**src/rtl/hazard_forward_unit_pkg.sv**
```systemverilog
// Shared encodings for the hazard/forwarding unit: operand-source selects,
// control FSM states and the forwarding priority helper.
package hazard_forward_unit_pkg;

    localparam logic [1:0] FWD_REG = 2'b00;
    localparam logic [1:0] FWD_MEM = 2'b01;
    localparam logic [1:0] FWD_WB  = 2'b10;

    typedef enum logic {
        ST_RUN   = 1'b0,
        ST_FLUSH = 1'b1
    } state_t;

    // MEM is the younger producer, so it wins over WB.
    function automatic logic [1:0] fwd_select(input logic mem_hit, input logic wb_hit);
        if (mem_hit)     return FWD_MEM;
        else if (wb_hit) return FWD_WB;
        else             return FWD_REG;
    endfunction

endpackage

```
**src/rtl/hazard_scoreboard.sv**
```systemverilog
// Shadow scoreboard of the EXE/MEM/WB destinations plus the slot-match
// logic for load-use detection and operand forwarding.
module hazard_scoreboard #(
    parameter int REG_W = 5
) (
    input  logic             clk,
    input  logic             rst_n,
    input  logic             issue,
    input  logic [REG_W-1:0] rs1_id,
    input  logic [REG_W-1:0] rs2_id,
    input  logic             rs1_used_id,
    input  logic             rs2_used_id,
    input  logic [REG_W-1:0] rd_id,
    input  logic             we_id,
    input  logic             load_id,
    output logic             load_use,
    output logic             mem_hit_a,
    output logic             wb_hit_a,
    output logic             mem_hit_b,
    output logic             wb_hit_b
);

    typedef struct packed {
        logic             valid;
        logic [REG_W-1:0] rd;
        logic             load;
        logic [REG_W-1:0] rs1;
        logic [REG_W-1:0] rs2;
        logic             rs1_used;
        logic             rs2_used;
    } slot_t;

    slot_t id_slot, exe, mem, wb;

    // Writes to x0 never mark a slot valid, so x0 can never create a hazard.
    always_comb begin
        id_slot          = '0;
        id_slot.valid    = we_id & (rd_id != '0);
        id_slot.rd       = rd_id;
        id_slot.load     = load_id;
        id_slot.rs1      = rs1_id;
        id_slot.rs2      = rs2_id;
        id_slot.rs1_used = rs1_used_id;
        id_slot.rs2_used = rs2_used_id;
    end

    // NOTE: sequential state uses non-blocking assignments so the three slots
    // shift as one register stage instead of collapsing within a single edge.
    always_ff @(posedge clk or negedge rst_n) begin
        if (!rst_n) begin
            exe <= '0;
            mem <= '0;
            wb  <= '0;
        end else begin
            wb  <= mem;
            mem <= exe;
            exe <= issue ? id_slot : '0;
        end
    end

    assign load_use = exe.valid & exe.load &
                      ((rs1_used_id & (rs1_id != '0) & (rs1_id == exe.rd)) |
                       (rs2_used_id & (rs2_id != '0) & (rs2_id == exe.rd)));

    // A load still in MEM has no data yet, so it is excluded from MEM forwarding.
    assign mem_hit_a = exe.rs1_used & (exe.rs1 != '0) & mem.valid & ~mem.load & (mem.rd == exe.rs1);
    assign wb_hit_a  = exe.rs1_used & (exe.rs1 != '0) & wb.valid & (wb.rd == exe.rs1);
    assign mem_hit_b = exe.rs2_used & (exe.rs2 != '0) & mem.valid & ~mem.load & (mem.rd == exe.rs2);
    assign wb_hit_b  = exe.rs2_used & (exe.rs2 != '0) & wb.valid & (wb.rd == exe.rs2);

endmodule

```
**src/rtl/hazard_forward_unit.sv**
```systemverilog
// Pipeline hazard unit: load-use stall/bubble, taken-branch flush FSM,
// EXE operand forwarding selects and a saturating stall counter.
module hazard_forward_unit
    import hazard_forward_unit_pkg::*;
#(
    parameter int REG_W        = 5,
    parameter int FLUSH_CYCLES = 1,
    parameter int CNT_W        = 16
) (
    input  logic             clk,
    input  logic             rst,
    input  logic [REG_W-1:0] rs1_id,
    input  logic [REG_W-1:0] rs2_id,
    input  logic             rs1Used_id,
    input  logic             rs2Used_id,
    input  logic [REG_W-1:0] rd_id,
    input  logic             registerWriteEnable_id,
    input  logic             regSelect_id,
    input  logic             branchTaken_exe,
    output logic             stall_if_o,
    output logic             bubble_idexe_o,
    output logic             flush_ifid_o,
    output logic [1:0]       fwdA_o,
    output logic [1:0]       fwdB_o,
    output logic [CNT_W-1:0] stallCount_o
);

    localparam int FC_W = (FLUSH_CYCLES > 1) ? $clog2(FLUSH_CYCLES + 1) : 1;

    state_t          state, state_next;
    logic [FC_W-1:0] flush_cnt, flush_cnt_next;
    logic [CNT_W-1:0] stall_count;
    logic            load_use, issue;
    logic            mem_hit_a, wb_hit_a, mem_hit_b, wb_hit_b;

    assign issue = ~stall_if_o & ~bubble_idexe_o;

    hazard_scoreboard #(.REG_W(REG_W)) u_scoreboard (
        .clk         (clk),
        .rst_n       (rst),
        .issue       (issue),
        .rs1_id      (rs1_id),
        .rs2_id      (rs2_id),
        .rs1_used_id (rs1Used_id),
        .rs2_used_id (rs2Used_id),
        .rd_id       (rd_id),
        .we_id       (registerWriteEnable_id),
        .load_id     (regSelect_id),
        .load_use    (load_use),
        .mem_hit_a   (mem_hit_a),
        .wb_hit_a    (wb_hit_a),
        .mem_hit_b   (mem_hit_b),
        .wb_hit_b    (wb_hit_b)
    );

    always_ff @(posedge clk or negedge rst) begin
        if (!rst) begin
            state     <= ST_RUN;
            flush_cnt <= '0;
        end else begin
            state     <= state_next;
            flush_cnt <= flush_cnt_next;
        end
    end

    // NOTE: every output of this block gets a default first, so no path can
    // leave a signal unassigned and infer a latch.
    always_comb begin
        state_next     = state;
        flush_cnt_next = flush_cnt;
        stall_if_o     = 1'b0;
        bubble_idexe_o = 1'b0;
        flush_ifid_o   = 1'b0;
        case (state)
            ST_RUN: begin
                if (branchTaken_exe) begin
                    flush_ifid_o   = 1'b1;
                    bubble_idexe_o = 1'b1;
                    if (FLUSH_CYCLES > 1) begin
                        state_next     = ST_FLUSH;
                        flush_cnt_next = FC_W'(FLUSH_CYCLES - 1);
                    end
                end else if (load_use) begin
                    stall_if_o     = 1'b1;
                    bubble_idexe_o = 1'b1;
                end
            end
            ST_FLUSH: begin
                flush_ifid_o   = 1'b1;
                bubble_idexe_o = 1'b1;
                flush_cnt_next = flush_cnt - 1'b1;
                if (flush_cnt == FC_W'(1)) state_next = ST_RUN;
            end
            default: state_next = ST_RUN;
        endcase
        // Outputs read zero for as long as reset is held, even with a branch on the input.
        if (!rst) begin
            stall_if_o     = 1'b0;
            bubble_idexe_o = 1'b0;
            flush_ifid_o   = 1'b0;
        end
    end

    assign fwdA_o = fwd_select(mem_hit_a, wb_hit_a);
    assign fwdB_o = fwd_select(mem_hit_b, wb_hit_b);

    always_ff @(posedge clk or negedge rst) begin
        if (!rst) begin
            stall_count <= '0;
        end else if (stall_if_o && (stall_count != '1)) begin
            stall_count <= stall_count + 1'b1;
        end
    end

    assign stallCount_o = stall_count;

endmodule

```
**config.mk**
```make
export PLATFORM = asap7
export DESIGN_NAME = hazard_forward_unit
export DESIGN_NICKNAME = d
export VERILOG_FILES = /design/src/rtl/hazard_forward_unit_pkg.sv /design/src/rtl/hazard_scoreboard.sv /design/src/rtl/hazard_forward_unit.sv
export SDC_FILE = /design/constraint.sdc
export NUM_CORES = 1
export LEC_CHECK = 0
export ABC_AREA = 1
export BUFFER_PORTS_ARGS = -buffer_cell BUFx2_ASAP7_75t_R
export CORE_MARGIN = 1.2
export CORE_UTILIZATION = 33
export CORNER = TC
export CTS_BUF_LIST = BUFx8_ASAP7_75t_R
export CTS_CLUSTER_SIZE = 14
export DETAILED_ROUTE_END_ITERATION = 6
export GPL_ROUTABILITY_DRIVEN = 0
export GPL_TIMING_DRIVEN = 0
export MAX_ROUTING_LAYER = M5
export PLACE_DENSITY = 0.56
export SETUP_SLACK_MARGIN = 2.0
export SLEW_MARGIN = 5
export SYNTH_ARGS = -nofsm -noshare
export SYNTH_HDL_FRONTEND = slang
export SYNTH_HIERARCHICAL = 1
export SYNTH_MINIMUM_KEEP_SIZE = 0
export SYNTH_SLANG_ARGS = --single-unit
export TNS_END_PERCENT = 10
```
**constraint.sdc**
```tcl
# times in ps, capacitances in fF
create_clock -name clk -period 310 [get_ports clk]
set_input_delay 62 -clock clk [delete_from_list [all_inputs] [get_ports clk]]
set_output_delay 62 -clock clk [all_outputs]
set_load 3 [all_outputs]
```
**asap7_excerpts/config.mk**
```make
# Some lines of asap7/config.mk
# The design's config.mk overrides what is set with ?=.
export DONT_USE_CELLS          = *x1p*_ASAP7* *xp*_ASAP7*
export DONT_USE_CELLS          += SDF* ICG*
export IO_PLACER_H             ?= M4
export IO_PLACER_V             ?= M5
export MIN_ROUTING_LAYER       ?= M2
export MIN_CLK_ROUTING_LAYER   ?= M4
export MAX_ROUTING_LAYER       ?= M7
```
**asap7_excerpts/tech.lef**
```lef
# Some lines of asap7/lef/asap7_tech_1x_201209.lef
LAYER M2
  TYPE ROUTING ;
  DIRECTION HORIZONTAL ;
  WIDTH 0.018 ;
  PITCH 0.045 0.036 ;
END M2
LAYER M3
  TYPE ROUTING ;
  DIRECTION VERTICAL ;
  PITCH 0.036 ;
  WIDTH 0.018 ;
END M3
LAYER M4
  TYPE ROUTING ;
  DIRECTION HORIZONTAL ;
  PITCH 0.048 ;
  WIDTH 0.024 ;
END M4
LAYER M5
  TYPE ROUTING ;
  DIRECTION VERTICAL ;
  PITCH 0.048 ;
  WIDTH 0.024 ;
END M5
LAYER M6
  TYPE ROUTING ;
  DIRECTION HORIZONTAL ;
  PITCH 0.064 ;
  WIDTH 0.032 ;
END M6
LAYER M7
  TYPE ROUTING ;
  DIRECTION VERTICAL ;
  PITCH 0.064 ;
  WIDTH 0.032 ;
  TYPE ROUTING ;
  DIRECTION VERTICAL ;
END M7
# Some lines of asap7/lef/asap7sc7p5t_28_R_1x_220121a.lef
SITE asap7sc7p5t
  CLASS CORE ;
  SIZE 0.054 BY 0.270 ;
END asap7sc7p5t
```
**asap7_excerpts/setRC.tcl**
```tcl
# Some lines of asap7/setRC.tcl
# Resistance in kohm and capacitance in fF, per um of wire. Final timing uses extracted values instead.
set_layer_rc -layer M2 -resistance 4.62311E-02 -capacitance 1.84542E-01
set_layer_rc -layer M3 -resistance 3.63251E-02 -capacitance 1.53955E-01
set_layer_rc -layer M4 -resistance 2.03083E-02 -capacitance 1.89434E-01
set_layer_rc -layer M5 -resistance 1.93005E-02 -capacitance 1.71593E-01
set_layer_rc -layer M6 -resistance 1.18619E-02 -capacitance 1.76146E-01
set_layer_rc -layer M7 -resistance 1.25311E-02 -capacitance 1.47030E-01
set_wire_rc -signal -resistance 3.23151E-02 -capacitance 1.73323E-01
set_wire_rc -clock -resistance 5.13971E-02 -capacitance 1.44549E-01
```
**asap7_excerpts/cells.lib**
```liberty
/* Excerpt of the cell library that the flow read, with its values unchanged. It holds, for a
   selection of cell families, the type with the most total area after synthesis of run 1. Some
   cells of the worst setup path after synthesis of run 1 are included. Delay tables are given for
   some arcs of that path, cut to the rows and columns near its slews and loads. The other tables
   are samples, cut to their first index points. All files have the units and conditions of the
   first. Other cells, attributes and tables are omitted. */
/* asap7/lib/NLDM/asap7sc7p5t_AO_RVT_TT_nldm_211120.lib.gz */
library (asap7sc7p5t_AO_RVT_TT_nldm_211120) {
  delay_model : table_lookup;
  capacitive_load_unit (1,ff);
  leakage_power_unit : "1pW";
  time_unit : "1ps";
  voltage_unit : "1V";
  nom_temperature : 25;
  nom_voltage : 0.7;
  operating_conditions (PVT_0P7V_25C) {
    process : 1;
    temperature : 25;
    voltage : 0.7;
  }
  lu_table_template (delay_template_7x7_x1) {
    variable_1 : input_net_transition;
    variable_2 : total_output_net_capacitance;
  }
  cell (AOI21x1_ASAP7_75t_R) {
    area : 0.11664;
    pin (Y) {
      direction : output;
      function : "(!A1 * !B) + (!A2 * !B)";
      timing () {
        related_pin : "A2";
        timing_sense : negative_unate;
        timing_type : combinational;
        cell_rise (delay_template_7x7_x1) {
          index_1 ("10, 20");
          index_2 ("0.72, 1.44, 2.88");
          values ( \
            "11.6247, 14.4887, 20.0967", \
            "14.1163, 17.1697, 22.8172" \
          );
        }
      }
    }
    pin (A1) {
      direction : input;
      capacitance : 1.11252;
    }
    pin (A2) {
      direction : input;
      capacitance : 0.963289;
    }
    pin (B) {
      direction : input;
      capacitance : 1.13437;
    }
  }
}
/* asap7/lib/NLDM/asap7sc7p5t_INVBUF_RVT_TT_nldm_220122.lib.gz */
library (asap7sc7p5t_INVBUF_RVT_TT_nldm_211120) {
  lu_table_template (delay_template_7x7_x1) {
    variable_1 : input_net_transition;
    variable_2 : total_output_net_capacitance;
  }
  cell (INVx5_ASAP7_75t_R) {
    area : 0.10206;
    pin (Y) {
      direction : output;
      function : "!A";
      timing () {
        related_pin : "A";
        timing_sense : negative_unate;
        timing_type : combinational;
        cell_fall (delay_template_7x7_x1) {
          index_1 ("80, 160");
          index_2 ("2.88, 5.76, 11.52");
          values ( \
            "15.1485, 20.7386, 29.2722", \
            "19.4751, 27.2404, 38.8749" \
          );
        }
      }
    }
    pin (A) {
      direction : input;
      capacitance : 2.90749;
    }
  }
}
/* asap7/lib/NLDM/asap7sc7p5t_OA_RVT_TT_nldm_211120.lib.gz */
library (asap7sc7p5t_OA_RVT_TT_nldm_211120) {
  lu_table_template (delay_template_7x7_x1) {
    variable_1 : input_net_transition;
    variable_2 : total_output_net_capacitance;
  }
  cell (OAI21x1_ASAP7_75t_R) {
    area : 0.11664;
    pin (Y) {
      direction : output;
      function : "(!A1 * !A2) + (!B)";
      timing () {
        related_pin : "A1";
        timing_sense : negative_unate;
        timing_type : combinational;
        cell_rise (delay_template_7x7_x1) {
          index_1 ("20, 40, 80");
          index_2 ("0.72, 1.44");
          values ( \
            "14.9952, 18.023", \
            "19.4931, 23.4895", \
            "25.6414, 30.8957" \
          );
        }
      }
    }
    pin (A1) {
      direction : input;
      capacitance : 1.1124;
    }
    pin (A2) {
      direction : input;
      capacitance : 0.952497;
    }
    pin (B) {
      direction : input;
      capacitance : 1.25069;
    }
  }
}
/* asap7/lib/NLDM/asap7sc7p5t_SEQ_RVT_TT_nldm_220123.lib */
library (asap7sc7p5t_SEQ_RVT_TT_nldm_220123) {
  power_lut_template (passive_power_template_7x1) {
    variable_1 : input_transition_time;
  }
  cell (DFFASRHQNx1_ASAP7_75t_R) {
    area : 0.37908;
    leakage_power () {
      value : 288.555;
    }
    pin (QN) {
      direction : output;
      function : "IQN";
    }
    pin (CLK) {
      direction : input;
      capacitance : 0.462899;
      internal_power () {
        when : "(!D * !RESETN * !SETN * !QN)";
        rise_power (passive_power_template_7x1) {
          index_1 ("5, 10");
          values ( \
            "0.267014, 0.264108" \
          );
        }
      }
    }
    pin (D) {
      direction : input;
      capacitance : 0.561679;
    }
    pin (RESETN) {
      direction : input;
      capacitance : 0.73979;
    }
    pin (SETN) {
      direction : input;
      capacitance : 1.07945;
    }
    ff (IQN,IQNN) {
      clear : "!SETN";
      clocked_on : "CLK";
      next_state : "!D";
      preset : "!RESETN";
    }
  }
}
/* asap7/lib/NLDM/asap7sc7p5t_SIMPLE_RVT_TT_nldm_211120.lib.gz */
library (asap7sc7p5t_SIMPLE_RVT_TT_nldm_211120) {
  lu_table_template (delay_template_7x7_x1) {
    variable_1 : input_net_transition;
    variable_2 : total_output_net_capacitance;
  }
  power_lut_template (power_template_7x7_x1) {
    variable_1 : input_transition_time;
    variable_2 : total_output_net_capacitance;
  }
  cell (AND2x2_ASAP7_75t_R) {
    area : 0.08748;
    leakage_power () {
      value : 149.786;
    }
    pin (Y) {
      direction : output;
      function : "(A * B)";
    }
    pin (A) {
      direction : input;
      capacitance : 0.483326;
    }
    pin (B) {
      direction : input;
      capacitance : 0.526322;
    }
  }
  cell (AND2x4_ASAP7_75t_R) {
    area : 0.1458;
    pin (Y) {
      direction : output;
      function : "(A * B)";
      timing () {
        related_pin : "A";
        timing_sense : positive_unate;
        timing_type : combinational;
        cell_rise (delay_template_7x7_x1) {
          index_1 ("5, 10, 20");
          index_2 ("2.88, 5.76, 11.52");
          values ( \
            "19.0612, 22.6542, 28.9304", \
            "20.2724, 23.8726, 30.1487", \
            "22.5396, 26.1256, 32.4097" \
          );
        }
      }
    }
    pin (A) {
      direction : input;
      capacitance : 1.02282;
    }
    pin (B) {
      direction : input;
      capacitance : 0.986417;
    }
  }
  cell (NAND2x1_ASAP7_75t_R) {
    area : 0.08748;
    leakage_power () {
      value : 91.2355;
    }
    pin (Y) {
      direction : output;
      function : "(!A) + (!B)";
    }
    pin (A) {
      direction : input;
      capacitance : 0.990183;
    }
    pin (B) {
      direction : input;
      capacitance : 0.990331;
    }
  }
  cell (NOR2x1_ASAP7_75t_R) {
    area : 0.08748;
    leakage_power () {
      value : 82.0628;
    }
    pin (Y) {
      direction : output;
      function : "(!A * !B)";
      internal_power () {
        related_pin : "B";
        rise_power (power_template_7x7_x1) {
          index_1 ("5, 10");
          index_2 ("0.72, 1.44");
          values ( \
            "0.228081, 0.232551", \
            "0.22085, 0.227728" \
          );
        }
      }
    }
    pin (A) {
      direction : input;
      capacitance : 1.00136;
    }
    pin (B) {
      direction : input;
      capacitance : 1.01718;
    }
  }
  cell (NOR2x2_ASAP7_75t_R) {
    area : 0.1458;
    pin (Y) {
      direction : output;
      function : "(!A * !B)";
      timing () {
        related_pin : "A";
        timing_sense : negative_unate;
        timing_type : combinational;
        cell_rise (delay_template_7x7_x1) {
          index_1 ("5, 10, 20, 40");
          index_2 ("5.76, 11.52, 23.04");
          values ( \
            "18.0024, 29.2776, 51.7681", \
            "19.5567, 30.8409, 53.3391", \
            "22.3175, 33.6461, 56.1678", \
            "27.1956, 38.9716, 61.5099" \
          );
        }
      }
    }
    pin (A) {
      direction : input;
      capacitance : 1.93079;
    }
    pin (B) {
      direction : input;
      capacitance : 2.05083;
    }
  }
  cell (XNOR2x1_ASAP7_75t_R) {
    area : 0.17496;
    leakage_power () {
      value : 232.348;
    }
    pin (Y) {
      direction : output;
      function : "(A * B) + (!A * !B)";
    }
    pin (A) {
      direction : input;
      capacitance : 1.51956;
    }
    pin (B) {
      direction : input;
      capacitance : 1.51635;
    }
  }
}
```
# [Yosys cells after proc, flatten, opt, wreduce, memory -nomap -nowiden]
# Cells that the tools add are included.
[word_totals] regBits=50 word_cells=72 input_bits=22 out_inout_bits=23
[classes] bitwise_logic=25 mux=17 n_addsub=2 n_reduce_logical=6 eq_ne=7
[op_table] cell="== test 5 bit" count=6
[op_table] cell="nonzero test 5 bit" count=5
[op_table] cell="bitwise AND 1 bit" count=20
[op_table] cell="2-to-1 mux 19 bit" count=1
[op_table] cell="adder 16 x 1 -> 16 bit, second input constant" count=1
[op_table] cell="!= test 16 bit, second input constant" count=1
[op_table] cell="2-to-1 mux 1 bit" count=10
[op_table] cell="2-to-1 mux 2 bit" count=4
[op_table] cell="inverter 1 bit" count=4
[op_table] cell="case mux 1 bit (2 select lines)" count=2
[op_table] cell="logical AND 1 bit" count=1
[op_table] cell="bitwise OR 1 bit" count=1
[op_table] cell="subtractor 1 bit, second input constant" count=1

# [Depth between registers and ports, before layout]
# Gate-level depths: netlist of run 1.
[logic_depth] word_depth=12 ltp_mapped=12 depth_no_buf=12

# [Modules after synthesis]
# The synthesis of run 1 kept the hierarchy.
[by_module_without_submodules] mod="hazard_scoreboard" seq_area_each_um2=12.131 area_per_inst_um2=23.445 instances=1 cells_each=136
[by_module_without_submodules] mod="hazard_forward_unit" seq_area_each_um2=6.823 area_per_inst_um2=18.152 instances=1 cells_each=140

# [Least setup slack after synthesis of run 1]
# No wires, ideal clock.
[synth_path] kind="register -> register" start="register u_scoreboard/exe[15] (netlist name)" end="register stall_count[10] (netlist: stallCount_o[10])" required_ps=283.5 slack_ps=-9.0 setup_time_ps=26.5 path_buffers=0 arrival_ps=292.5 path_stages_with_launch=11 synth_period_minus_slack_ps=319.0 cell_sequence="DFFASRHQNx1 > XOR2x2 > AND2x4 > NAND3x1 > AOI21x1 > NAND2x1 > NOR2x2 > INVx3 > AOI21x1 > INVx5 > OAI21x1"
[synth_between] elab_chain_len=9 elab_cells_between_ends=11 cone_classes="eq/ne: 2; mux: 4; bitwise: 4; reduce/logical: 1"
[synth_rtl] item="start, declared" line="hazard_scoreboard.sv:33" text="slot_t id_slot, exe, mem, wb;"
[synth_rtl] item="start signal, assigned" line="hazard_scoreboard.sv:57" text="exe <= issue ? id_slot : '0;"
[synth_rtl] item="== test 5 bit, on equally long branches" line="hazard_scoreboard.sv:62, hazard_scoreboard.sv:63"
[synth_rtl] item="bitwise AND 1 bit, on equally long branches" line="hazard_scoreboard.sv:62, hazard_scoreboard.sv:63"
[synth_rtl] item="bitwise OR 1 bit (*)" line="hazard_scoreboard.sv:62" text="((rs1_used_id & (rs1_id != '0) & (rs1_id == exe.rd)) |"
[synth_rtl] item="bitwise AND 1 bit (*)" line="hazard_scoreboard.sv:61" text="assign load_use = exe.valid & exe.load &"
[synth_rtl] item="via load_use" line="hazard_forward_unit.sv:33" text="logic load_use, issue;"
[synth_rtl] item="2-to-1 mux 1 bit (*)" line="hazard_forward_unit.sv:83" text="end else if (load_use) begin"
[synth_rtl] item="2-to-1 mux 1 bit (*)" line="hazard_forward_unit.sv:76" text="if (branchTaken_exe) begin"
[synth_rtl] item="2-to-1 mux 1 bit (*)" line="hazard_forward_unit.sv:74" text="case (state)"
[synth_rtl] item="2-to-1 mux 1 bit (*)" line="hazard_forward_unit.sv:97" text="if (!rst) begin"
[synth_rtl] item="via stall_if_o" line="hazard_forward_unit.sv:20" text="output logic stall_if_o,"
[synth_rtl] item="logical AND 1 bit (*)" line="hazard_forward_unit.sv:110" text="end else if (stall_if_o && (stall_count != '1)) begin"
[synth_rtl] item="end signal, assigned" line="hazard_forward_unit.sv:111" text="stall_count <= stall_count + 1'b1;"
[synth_rtl] item="end, declared" line="hazard_forward_unit.sv:32" text="logic [CNT_W-1:0] stall_count;"
# Mark *: on every way through the listed nets, which the timed path passes. The rest lies on a longest branch.
# A chain may end at the register's enable or synchronous reset.

# [Worst setup path in the final report of run 1]
[layout_path] start="register u_scoreboard/exe[13] (netlist name)" end="output stall_if_o"
[layout_between] elab_chain_len=8 elab_cells_between_ends=10 cone_classes="eq/ne: 2; mux: 4; bitwise: 4"
[layout_rtl] item="== test 5 bit, on equally long branches" line="hazard_scoreboard.sv:62, hazard_scoreboard.sv:63"
[layout_rtl] item="bitwise AND 1 bit, on equally long branches" line="hazard_scoreboard.sv:62, hazard_scoreboard.sv:63"
[layout_rtl] item="bitwise OR 1 bit (*)" line="hazard_scoreboard.sv:62"
[layout_rtl] item="bitwise AND 1 bit (*)" line="hazard_scoreboard.sv:61"
[layout_rtl] item="via load_use" line="hazard_forward_unit.sv:33"
[layout_rtl] item="2-to-1 mux 1 bit (*)" line="hazard_forward_unit.sv:83"
[layout_rtl] item="2-to-1 mux 1 bit (*)" line="hazard_forward_unit.sv:76"
[layout_rtl] item="2-to-1 mux 1 bit (*)" line="hazard_forward_unit.sv:74"
[layout_rtl] item="2-to-1 mux 1 bit (*)" line="hazard_forward_unit.sv:97"
[layout_rtl] item="end, declared" line="hazard_forward_unit.sv:20"
# Marked as above.

# [Use of the excerpt's cells after synthesis of run 1]
[synth_cell_usage] cell_type="DFFASRHQNx1" count=50 area_um2=18.954
[synth_cell_usage] cell_type="NOR2x1" count=32 area_um2=2.799
[synth_cell_usage] cell_type="XNOR2x1" count=16 area_um2=2.799
[synth_cell_usage] cell_type="AND2x2" count=28 area_um2=2.449
[synth_cell_usage] cell_type="NAND2x1" count=26 area_um2=2.274
[synth_cell_usage] cell_type="OAI21x1" count=11 area_um2=1.283
[synth_cell_usage] cell_type="AOI21x1" count=9 area_um2=1.050
[synth_cell_usage] cell_type="NOR2x2" count=4 area_um2=0.583
[synth_cell_usage] cell_type="AND2x4" count=1 area_um2=0.146
[synth_cell_usage] cell_type="INVx5" count=1 area_um2=0.102
[synth_cell_usage] cell_type="types not in the excerpt (18)" count=98 area_um2=9.156
[synth_cell_usage] cell_type="all cells" count=276 area_um2=41.597

# [Slew, load and delay along the worst setup path after synthesis of run 1]
# No wires, ideal clock.
[synth_launch] kind="register -> register" launch_clk_at_ps=0.0
[synth_path_arcs] cell_type="DFFASRHQNx1" pins="CLK -> QN" edge_in_out="rise -> fall" in_slew_ps=0.0 load_cap_fF=2.42 cell_delay_ps=62.6
[synth_path_arcs] cell_type="XOR2x2" pins="B -> Y" edge_in_out="fall -> rise" in_slew_ps=34.8 load_cap_fF=1.02 cell_delay_ps=41.0
[synth_path_arcs] cell_type="AND2x4" pins="A -> Y" edge_in_out="rise -> rise" in_slew_ps=11.3 load_cap_fF=1.21 cell_delay_ps=18.5
[synth_path_arcs] cell_type="NAND3x1" pins="C -> Y" edge_in_out="rise -> fall" in_slew_ps=8.1 load_cap_fF=0.96 cell_delay_ps=10.4
[synth_path_arcs] cell_type="AOI21x1" pins="A2 -> Y" edge_in_out="fall -> rise" in_slew_ps=14.4 load_cap_fF=1.56 cell_delay_ps=16.1
[synth_path_arcs] cell_type="NAND2x1" pins="B -> Y" edge_in_out="rise -> fall" in_slew_ps=21.4 load_cap_fF=1.93 cell_delay_ps=15.0
[synth_path_arcs] cell_type="NOR2x2" pins="A -> Y" edge_in_out="fall -> rise" in_slew_ps=18.1 load_cap_fF=7.27 cell_delay_ps=24.8
[synth_path_arcs] cell_type="INVx3" pins="A -> Y" edge_in_out="rise -> fall" in_slew_ps=37.7 load_cap_fF=3.15 cell_delay_ps=14.6
[synth_path_arcs] cell_type="AOI21x1" pins="B -> Y" edge_in_out="fall -> rise" in_slew_ps=15.9 load_cap_fF=9.87 cell_delay_ps=49.4
[synth_path_arcs] cell_type="INVx5" pins="A -> Y" edge_in_out="rise -> fall" in_slew_ps=91.0 load_cap_fF=7.25 cell_delay_ps=24.0
[synth_path_arcs] cell_type="OAI21x1" pins="A1 -> Y" edge_in_out="fall -> rise" in_slew_ps=28.1 load_cap_fF=0.56 cell_delay_ps=16.1
[synth_path_end] arrival_ps=292.5 required_ps=283.5 slack_ps=-9.0

==> results of run 1 <==
==> cells in the final DEF, fill, tap and decap left out, types with 5 or more instances in the layout <==
cell and n:
AND2x2 27, AND3x1 5, AOI21x1 9, BUFx2 42, BUFx3 13, BUFx8 5, DFFASRHQNx1 50, INVx1 36
INVx2 5, NAND2x1 23, NAND2x2 5, NOR2x1 32, OAI21x1 11, TIEHIx1 50, XNOR2x1 16, XNOR2x2 9
XOR2x2 13
==> area by class of cell <==
type,count,area (um2),share of cell area (%)
flip-flops and latches,50,18.95,36.14
plain buffers,4,0.5540,1.056
tie cells,50,2.187,4.170
multi-input cells,177,20.67,39.42
clock buffers,5,0.8748,1.668
well taps,82,2.391,4.559
clock inverters,3,0.2479,0.4726
repair buffers,56,4.491,8.563
inverters,43,2.070,3.948
==> how the worst max path moves through the flow <==
stage / cells past startpoint / to / from / slack (ps)
6_report: 7 / stall_if_o / u_scoreboard/exe[13] / -33
5_1_grt: 7 / stall_if_o / u_scoreboard/exe[13] / -48
4_1_cts: 7 / stall_if_o / u_scoreboard/exe[13] / -36
3_5_place_dp: 7 / stallCount_o[14] / rst / -79
3_3_place_gp: 7 / stallCount_o[14] / rst / -77
2_1_floorplan: 10 / stallCount_o[10] / u_scoreboard/exe[15] / -7
==> flip-flops by register name, summed over array words and instances (netlist names) <==
signal            flops
state                 1
stallCount_o         16
u_scoreboard/exe     19
flush_cnt             1
u_scoreboard/mem      7
u_scoreboard/wb       6
==> metrics by stage <==
step	TNS (ps)	total power [uW]	utilization, %	cells	hold WS, ps
after global routing	-632.3	360.0	42.38	470	27.95
final	-322.5	347.2	42.38	470	29.41
after floorplan	-27.01	205.3	-	324	40.84
after detailed placement	-1743	221.9	39.84	450	51.12
after global placement	-1713	221.4	39.84	450	50.97
after CTS	-305.5	350.3	41.78	467	29.32
==> synthesized netlist by cell type <==
| master | number | area (um2) |
|---|---|---|
| AO21x1 | 1 | 0.08748 |
| INVx2 | 4 | 0.2333 |
| INVx4 | 1 | 0.08748 |
| TIEHIx1 | 2 | 0.08748 |
| XNOR2x1 | 16 | 2.799 |
| BUFx2 | 4 | 0.2916 |
| AOI21x1 | 9 | 1.050 |
| XOR2x2 | 13 | 2.085 |
| NAND2x1 | 26 | 2.274 |
| DFFASRHQNx1 | 50 | 18.95 |
| XNOR2x2 | 9 | 1.443 |
| INVx3 | 1 | 0.07290 |
| OA21x2 | 3 | 0.3062 |
| AND4x2 | 1 | 0.1166 |
| OAI21x1 | 11 | 1.283 |
| NOR2x1 | 32 | 2.799 |
| NAND3x1 | 4 | 0.6415 |
| INVx1 | 36 | 1.575 |
| NOR2x2 | 4 | 0.5832 |
| AND3x2 | 3 | 0.3062 |
| AND3x1 | 6 | 0.5249 |
| INVx5 | 1 | 0.1021 |
| NAND2x2 | 2 | 0.2916 |
| AND2x2 | 28 | 2.449 |
| NOR3x1 | 3 | 0.4811 |
| AND2x4 | 1 | 0.1458 |
| OR5x1 | 1 | 0.1166 |
| AND4x1 | 4 | 0.4082 |
==> worst register-to-register path, stage delays in order (launching register included) <==
cell         delay (ps)
DFFASRHQNx1          71
XNOR2x2              37
NOR3x1               20
NAND3x2              18
AOI21x1              16
NAND2x1              21
NOR2x2               26
BUFx3                25
BUFx6f               17
AND2x2               21
AND2x4               20
XOR2x2               32
==> cell families after synthesis <==
| kind of cell | after synthesis | synth area share, % |
|---|---|---|
| AOI/OAI and AO/OA | 24 | 6.555 |
| xor gates and xnor gates | 38 | 15.21 |
| buffers and inverters | 47 | 5.678 |
| and+or+nand+nor | 115 | 26.78 |
| DFF | 50 | 45.57 |
| other | 2 | 0.2103 |
==> timing repair <==
| item | 4_1_cts | 5_1_grt |
|---|---|---|
| pin swaps | 11 | 4 |
| resized for setup | 11 | 8 |
| setup buffers | 9 | 3 |
| setup endpoints to repair | 30 | 32 |
==> power groups by stage <==
stage          clock (uW)  sequential (uW)  combinational [uW]
2_1_floorplan           0              160                45.3
5_1_grt               135              159                66.8
6_report              126              158                63.4
4_1_cts               129              158                62.7
3_5_place_dp            0              162                60.0
3_3_place_gp            0              162                59.7
==> per-layer routing <==
layer  wire [um]  vias to the layer above
M4            27                       32
M5            39                        0
M7             0                        -
M3           336                       71
M1             -                      980
M6             0                        0
M2           299                     1349
==> metrics.md, run 1 <==
| Metric | Value |
|---|---|
| Status | complete, but fails checks |
| Failing checks | setup timing |
| Layout net count | 409 |
| Pre-CTS WS | -79.38 ps |
| Drt via density | 5.174 |
| Endpoint class of the critical path | output pin |
| Post-DP HPWL | 566 um |
| Fmax | 2915 MHz |
| #FFs+latches synth | 50 |
| Ys Warns | 33 |
| Root cell of the clock tree | BUFx8 |
| Max-Cap Viols | 0 |
| Post-layout minimum cycle time | 343.0 ps |
| Vias | 2432 |
| GRT busiest layer | M2 |
| Hold Violations, Final | 0 |
| Clock Sinks | 50 |
| Post-route cell area | 52.44 um2 |
| Clk pwr share | 36.2% |
| Starting density of the core | 33.62% |
| CTS tree | built |
| NetSw | 109.3 uW |
| Placement row count | 41 |
| Register share of total power | 45.5% |
| Register area share after synthesis | 45.57% |
| Netlist Area Pre-Place | 41.60 um2 |
| Fillers | 659 |
| Worst setup margin | -33.03 ps |
| Critical-path top delay cell | DFFASRHQNx1 |
| Layout cell share with drive strength beyond 1 | 37.11% |
| Hold depth | 2 |
| CTS Buf Count | 5 |
| Slew HR | 46.34% |
| Die Y | 13.63 um |
| R2R Path End | stallCount_o[3] |
| Port bufs | 44 |
| Crit path max fanout | 3 |
| Hold Path End | u_scoreboard/exe[18] |
| LEAKAGE | 0.03875 uW |
| R2R Path Start | u_scoreboard/exe[13] |
| Pwr dens | 6620 nW/um2 |
| Crit-path cells | XNOR2x2 > NOR3x1 > NAND3x2 > AOI21x1 > NAND2x1 > NOR2x2 > BUFx6f |
| Core area | 123.7 um2 |
| Worst clock skew | 2.568 ps |
| CP peak stage delay | 71 ps |
| Worst R2R Path Depth | 11 |
| Crit path max-delay family | simple AND/OR/NAND/NOR gates |
| Tcrit/Tclk final | 110.7% |
| WS Path Type | reg -> out |
| Pin count of the biggest net entering global routing | 54 |
| Switching share of power | 31.48% |
| Clk Latency, worst-skew pair | 49 ps |
| Netlist cell types | 28 |
| HP Class | in -> reg |
| RSZ-0062 raised after global routing | yes |
| R2R Setup Slk | -29 ps |
| M2 Use GR | 11.06% |
| HP Start | registerWriteEnable_id |
| H-tree depth | 2 |
| Wire length per cell | 1.494 um |
| Critical Path AT | 281 ps |
| Total wire length | 702 um |
| GR Util M3 | 9.706% |
| M4 Use GR | 1.349% |
| Post-Syn Instances | 276 |
| Final setup viols | 20 |
| Die W | 13.63 um |
| Routed Antenna Nets | 0 |
| Post-CTS Hold Fix Bufs | 0 |
| Total global routing overflow | 0 |
| Placed standard-cell area | 49.30 um2 |
| Layout Area Growth over Synthesis | 26.08% |
| Vias in the first global route | 2386 |
| Internal power | 237.9 uW |
| Clock transition at the registers of the reported paths | 18 ps |
| Critical Path RT | 248 ps |
| Logic pwr share | 18.3% |
| IO Count | 45 |
| Slew Viols, Final | 0 |
| Area of the die | 185.7 um2 |
| DRC viols | 0 |
| CP Launch Type | register |
| Worst path bufs/invs | 1 |
| Pre-Repair DR Iteration Count | 3 |
| Total Routing Usage GR | 6.416% |
| Global-route wire length before repair | 1159 um |
| Syn avg cell area | 0.1507 um2 |
| Number of diodes | 0 |
| DRT iter0 DRCs | 20 |
| Worst slew pin tran | 171.7 ps |
| Bufs on Longest Clock Path | 2 |
| Max IR drop VDD | 2.702 mV |
Note: power is estimated with default switching activity, not from simulation.
==> run 2, diff against run 1 <==
--- a/config.mk
+++ b/config.mk
@@ -8,3 +8,3 @@
 export ABC_AREA = 1
-export BUFFER_PORTS_ARGS = -buffer_cell BUFx2_ASAP7_75t_R
+export BUFFER_PORTS_ARGS = -buffer_cell BUFx3_ASAP7_75t_R
 export CORE_MARGIN = 1.2
@@ -15,3 +15,2 @@
 export DETAILED_ROUTE_END_ITERATION = 6
-export GPL_ROUTABILITY_DRIVEN = 0
 export GPL_TIMING_DRIVEN = 0
--- a/constraint.sdc
+++ b/constraint.sdc
@@ -4,2 +4,2 @@
 set_output_delay 62 -clock clk [all_outputs]
-set_load 3 [all_outputs]
+set_load 2 [all_outputs]
==> metrics.md, run 2 (same netlist as run 1, synthesis figures left out) <==
| Metric | Value |
|---|---|
| Clock transition at the registers of the reported paths | 19 ps (about the same) |
| Crit path max fanout | 3 (unchanged) |
| Core Util, Final | 42.51% (+0.13 points) |
| Final GP Congestion | 0.5546 |
| Pwr dens | 6627 nW/um2 (+0.11%) |
| Placement row count | 41 (unchanged) |
| Port bufs | 44 (unchanged) |
| Internal power | 239.1 uW (+0.50%) |
| IO Count | 45 (unchanged) |
| Register share of total power | 45.3% (-0.2 points) |
| Pre-Repair DR Iteration Count | 2 (-1) |
| Core area | 123.7 um2 (unchanged) |
| Layout Area Growth over Synthesis | 26.46% |
| WL M2 | 306 um (+2.3%) |
| RSZ-0062 raised after global routing | yes |
| Logic pwr share | 18.3% (about the same) |
| Max IR drop VDD | 2.705 mV (+0.15%) |
| Root cell of the clock tree | BUFx8 |
| CP endpoint | stall_if_o |
| Clock Sinks | 50 (unchanged) |
| M2 Use GR | 11.60% (+0.54 points) |
| LEAKAGE | 0.03985 uW (+2.8%) |
| Layout net count | 407 (-0.49%) |
| Post-CTS Hold Fix Bufs | 0 (unchanged) |
| GRT busiest layer | M2 |
| WS Path Type | reg -> out |
| Worst slew pin tran | 169.0 ps (-2.725 ps) |
| Max-Cap Viols | 0 (unchanged) |
| M4 Use GR | 1.240% (-0.11 points) |
| Number of diodes | 0 (unchanged) |
| Fillers | 645 (-2.1%) |
| Bufs on Longest Clock Path | 2 (unchanged) |
| Status | complete, but fails checks |
| HP Class | in -> reg |
| Total Routing Usage GR | 6.459% (+0.043 points) |
| Area of the die | 185.7 um2 (unchanged) |
| Pin count of the biggest net entering global routing | 54 (unchanged) |
| Routed length on M3 | 321 um (-4.5%) |
| CP Launch Type | register |
| Total global routing overflow | 0 (unchanged) |
| R2R Path End | stallCount_o[0] |
| Total wire length | 694 um (-1.1%) |
| DRT iter0 DRCs | 33 (+65%) |
| Most frequent cells in the layout | 52 x BUFx3, 50 x DFFASRHQNx1, 50 x TIEHIx1 |
| Post-route cell area | 52.60 um2 (+0.31%) |
| Hold Violations, Final | 0 (unchanged) |
| Critical Path RT | 248 ps (about the same) |
| Post-DP HPWL | 557.1 um (-1.6%) |
| Post-layout minimum cycle time | 338.2 ps (-4.785 ps) |
| Starting density of the core | 33.62% (unchanged) |
| Die W | 13.63 um (unchanged) |
| Cells after DPL | 450 (unchanged) |
| Routed Antenna Nets | 0 (unchanged) |
| Endpoint class of the critical path | output pin |
| NetSw | 109.5 uW (+0.23%) |
| M4 WL post-DR | 28 um (+3.7%) |
| Final setup viols | 19 (-5.0%) |
| Drt via density | 5.165 (-0.19%) |
| Placed standard-cell area | 49.94 um2 (+1.3%) |
| FF+latch area | 18.95 um2 (unchanged) |
| Multi-input gate area | 20.62 um2 (-0.28%) |
| Non-Filler Instances | 468 (-0.43%) |
| Worst clock skew | 3.010 ps (+0.4422 ps) |
| Switching share of power | 31.42% (-0.058 points) |
| Slew Viols, Final | 0 (unchanged) |
| Fmax | 2956 MHz (+1.4%) |
| Wire length per cell | 1.483 um (-0.72%) |
| Worst R2R Path Depth | 11 (unchanged) |
| R2R Setup Slk | -26 ps (+3 ps) |
| Layout cell share with drive strength beyond 1 | 36.79% (-0.33 points) |
| Slew HR | 47.20% (+0.85 points) |
| Setup TNS Final | -282.4 ps (+40.11 ps) |
| Global-route wire length before repair | 1158 um (about the same) |
| Failing checks | setup timing |
| Clk pwr share | 36.4% (+0.2 points) |
| R2R Path Start | u_scoreboard/exe[13] |
| Die Y | 13.63 um (unchanged) |
| Clk Latency, worst-skew pair | 50 ps (about the same) |
| Worst Setup SP | u_scoreboard/exe[13] |
| GR Util M3 | 9.389% (-0.32 points) |
| Largest reg by FF count | u_scoreboard/exe |
| Max reg flops | 19 (unchanged) |
| Critical Path AT | 276 ps (-5 ps) |
| Tcrit/Tclk final | 109.1% (-1.5 points) |
| Worst setup margin | -28.24 ps (+4.785 ps) |
| H-tree depth | 2 (unchanged) |
| CTS tree | built |
| CTS Buf Count | 5 (unchanged) |
| Vias | 2417 (-0.62%) |
| Pre-CTS WS | -46.17 ps (+33.22 ps) |
| Most common cell after layout, fill and taps aside | BUFx3 |
| DRC viols | 0 (unchanged) |
| Vias in the first global route | 2404 (+0.75%) |
## run 2: changes by cell type in the layout (fill, tap and decap cells not counted)
cell	delta
INVx3	+1
BUFx12f	-1
BUFx2	-40
BUFx4f	+1
BUFx6f	-1
AND2x4	-1
BUFx3	+39
INVx2	-1
AND2x2	+1
## run 2: cell type report
| type | instances | area share (%) |
|---|---|---|
| Tie cell | 50 | 4.157 |
| Multi-Input combinational cell | 177 | 39.19 |
| Clock inverter | 3 | 0.4712 |
| Inverter | 43 | 3.963 |
| Sequential cell | 50 | 36.03 |
| Timing Repair Buffer | 54 | 9.313 |
| Buffer | 4 | 0.6652 |
| Clock buffer | 5 | 1.663 |
| Tap cell | 82 | 4.545 |
## run 2: per-layer routing
layer	vias up	share of wire, %
M7	-	0
M6	0	0
M5	0	5.5
M4	31	4.0
M3	81	46
M2	1331	44
M1	974	-
## run 2: timing repair
item,4_1_cts,5_1_grt
pin swaps,10,1
resized for setup,5,5
setup endpoints to repair,29,31
setup buffers,9,1
## run 2: per-stage QoR
step                hold slack, ps  power [uW]
floorplan                    40.84       204.6
global placement             51.04       223.0
detailed placement           50.93       223.5
CTS                          27.22       352.3
global route                 25.83       361.7
finish                       27.75       348.6
## run 2: worst min path at each step
stage | slack (ps) | endpoint | cells past startpoint | from
5_1_grt | 26 | u_scoreboard/exe[6] | 2 | rs2_id[4]
3_3_place_gp | 51 | u_scoreboard/mem[18] | 1 | u_scoreboard/exe[18]
2_1_floorplan | 41 | flush_cnt | 0 | rst
3_5_place_dp | 51 | u_scoreboard/mem[18] | 1 | u_scoreboard/exe[18]
6_report | 28 | u_scoreboard/exe[18] | 2 | registerWriteEnable_id
4_1_cts | 27 | u_scoreboard/exe[18] | 2 | registerWriteEnable_id
## run 2: critical path, stage by stage (launching register included)
cell and delay, ps:
DFFASRHQNx1 71, XNOR2x2 37, NOR3x1 20, NAND3x2 17, AOI21x1 14, NAND2x1 21, NOR2x2 22, BUFx3 24
## run 2: power by group through the flow
stage / sequential (uW) / clock (uW) / combinational, uW
after floorplan: 160 / 0 / 44.6
after global placement: 162 / 0 / 61.3
after detailed placement: 162 / 0 / 61.7
after CTS: 158 / 131 / 63.7
after global routing: 159 / 136 / 67.4
final: 158 / 127 / 63.7
==> run 3, diff against run 2 <==
Settings changed: GPL_TIMING_DRIVEN 0 to not set, HOLD_SLACK_MARGIN set to 15.0.
==> metrics.md, run 3 (same netlist as run 1, synthesis figures left out) <==
| Metric | Value |
|---|---|
| Layout cell share with drive strength beyond 1 | 36.99% (+0.20 points) |
| H-tree depth | 2 (unchanged) |
| Logic pwr share | 18.6% (+0.3 points) |
| Port bufs | 44 (unchanged) |
| HP Class | in -> reg |
| Fillers | 652 (+1.1%) |
| CP Launch Type | register |
| HP Start | registerWriteEnable_id |
| RSZ-0062 raised after global routing | yes |
| Clock transition at the registers of the reported paths | 19 ps (about the same) |
| Most frequent cells in the layout | 61 x BUFx3, 50 x DFFASRHQNx1, 50 x TIEHIx1 |
| M4 WL post-DR | 40 um (+43%) |
| Routed Antenna Nets | 0 (unchanged) |
| Crit path max fanout | 3 (unchanged) |
| Endpoint class of the critical path | output pin |
| Clock Sinks | 50 (unchanged) |
| CTS tree | built |
| Total global routing overflow | 0 (unchanged) |
| NetSw | 109.8 uW (+0.29%) |
| Worst setup margin | -33.61 ps (-5.367 ps) |
| Final setup viols | 16 (-3) |
| R2R Path End | stallCount_o[9] |
| Vias in the first global route | 2502 (+4.1%) |
| Pwr dens | 6631 nW/um2 (about the same) |
| Most common cell after layout, fill and taps aside | BUFx3 |
| Tcrit/Tclk final | 110.8% (+1.7 points) |
| Pre-Repair DR Iteration Count | 3 (+1) |
| Starting density of the core | 33.62% (unchanged) |
| Internal power | 240.2 uW (+0.48%) |
| Area of the die | 185.7 um2 (unchanged) |
| Total Routing Usage GR | 6.691% (+0.23 points) |
| Root cell of the clock tree | BUFx8 |
| Final GP Congestion | 0.5889 (+6.2%) |
| Max reg flops | 19 (unchanged) |
| Drt via density | 5.211 (+0.90%) |
| Worst R2R Path Depth | 12 (+1) |
| Max-Cap Viols | 0 (unchanged) |
| Register share of total power | 45.0% (-0.3 points) |
| DRC viols | 0 (unchanged) |
| Largest reg by FF count | u_scoreboard/exe |
| LEAKAGE | 0.04005 uW (+0.50%) |
| Global-route wire length before repair | 1192 um (+2.9%) |
| R2R Setup Slk | -13 ps (+13 ps) |
| Slew Viols, Final | 0 (unchanged) |
| WL M2 | 297 um (-2.9%) |
| Failing checks | setup timing |
| CTS Buf Count | 5 (unchanged) |
| Layout Area Growth over Synthesis | 26.92% |
| Clk pwr share | 36.4% (about the same) |
| IO Count | 45 (unchanged) |
| Vias | 2470 (+2.2%) |
| Worst clock skew | 2.672 ps (-0.3376 ps) |
| WS Path Type | reg -> out |
| Post-route cell area | 52.79 um2 (+0.36%) |
| Total wire length | 722 um (+4.0%) |
| Die W | 13.63 um (unchanged) |
| Core area | 123.7 um2 (unchanged) |
| Fmax | 2910 MHz (-1.6%) |
| Status | complete, but fails checks |
| Placed standard-cell area | 51.25 um2 (+2.6%) |
| Bufs on Longest Clock Path | 2 (unchanged) |
| Die Y | 13.63 um (unchanged) |
| Switching share of power | 31.38% (-0.041 points) |
| DRT iter0 DRCs | 23 (-30%) |
| Layout net count | 413 (+1.5%) |
| Placement row count | 41 (unchanged) |
| Max IR drop VDD | 2.368 mV (-12%) |
| Routed length on M3 | 346 um (+7.8%) |
| Post-DP HPWL | 599.5 um (+7.6%) |
| Worst slew pin tran | 90.95 ps (-78.03 ps) |
| Pin count of the biggest net entering global routing | 30 (-44%) |
| R2R Path Start | u_scoreboard/exe[15] |
| Hold Path End | u_scoreboard/exe[18] |
| Hold depth | 2 (unchanged) |
| Final Power | 350.1 uW (+0.42%) |
| Slew HR | 71.58% (+24 points) |
| Post-layout minimum cycle time | 343.6 ps (+5.367 ps) |
| Wire length per cell | 1.523 um (+2.7%) |
| Number of diodes | 0 (unchanged) |
| Hold Violations, Final | 0 (unchanged) |
| Clk Latency, worst-skew pair | 50 ps (about the same) |
| Critical Path RT | 248 ps (about the same) |
| Critical Path AT | 282 ps (+5 ps) |
run 3: through the flow:
| stage | setup WS, ps | cells | util (%) | hold slack, ps | setup TNS [ps] |
|---|---|---|---|---|---|
| after floorplan | -3.939 | 324 | - | 40.84 | -15.10 |
| after global placement | -8.700 | 463 | 41.42 | 51.07 | -48.12 |
| after detailed placement | -10.99 | 463 | 41.42 | 51.01 | -71.60 |
| after CTS | -39.72 | 474 | 42.67 | 27.42 | -231.4 |
| after global routing | -46.71 | 474 | 42.67 | 25.16 | -412.9 |
| final | -33.61 | 474 | 42.67 | 27.18 | -165.8 |
run 3: worst max path at each step:
| stage | from | to | depth (start not counted) |
|---|---|---|---|
| after floorplan | u_scoreboard/exe[15] | stallCount_o[10] | 10 |
| after global placement | rs2_id[3] | stallCount_o[7] | 11 |
| after detailed placement | rs2_id[3] | stallCount_o[7] | 11 |
| after CTS | u_scoreboard/exe[15] | stall_if_o | 8 |
| after global routing | u_scoreboard/exe[15] | stall_if_o | 8 |
| final | u_scoreboard/exe[15] | stall_if_o | 8 |
run 3: repair_timing:
action                                  CTS  global route
pin swaps                                 5             1
endpoints found under the hold margin    11             0
resized for setup                         2             0
hold buffers                              1             0
endpoints found under the setup margin   14            22
setup buffers                             2             0
run 3: power by group through the flow:
| stage | logic (uW) | clock network (uW) | registers (uW) |
|---|---|---|---|
| floorplan | 44.6 | 0 | 160 |
| global placement | 64.5 | 0 | 161 |
| detailed placement | 65.0 | 0 | 161 |
| CTS | 65.8 | 129 | 158 |
| global route | 69.0 | 135 | 158 |
| finish | 65.2 | 127 | 158 |
run 3: area by class of cell:
class                      instances  area [um2]  share of cell area (%)
multi-input combinational        177       20.37                   38.58
sequential                        50       18.95                   35.90
timing repair buffer              64       5.701                   10.80
tap                               82       2.391                   4.529
tie                               50       2.187                   4.143
inverter                          43       2.070                   3.922
clock buffer                       5      0.8748                   1.657
clock inverter                     3      0.2479                  0.4695
run 3: metal layers:
layer | global-route usage, % | part of all wire (%) | vias to the layer above
M7 | - | 0 | -
M1 | - | - | 989
M4 | 1.218 | 5.5 | 33
M6 | - | 0 | 0
M3 | 10.26 | 48 | 94
M2 | 11.52 | 41 | 1354
M5 | 2.115 | 5.3 | 0
run 3: worst max-delay path, stage by stage (launching register included):
cell and delay [ps]:
DFFASRHQNx1 72, XOR2x2 34, AND2x4 20, NAND3x1 18, AOI21x1 15, NAND2x1 19
NOR2x2 15, BUFx3 20, BUFx3 19
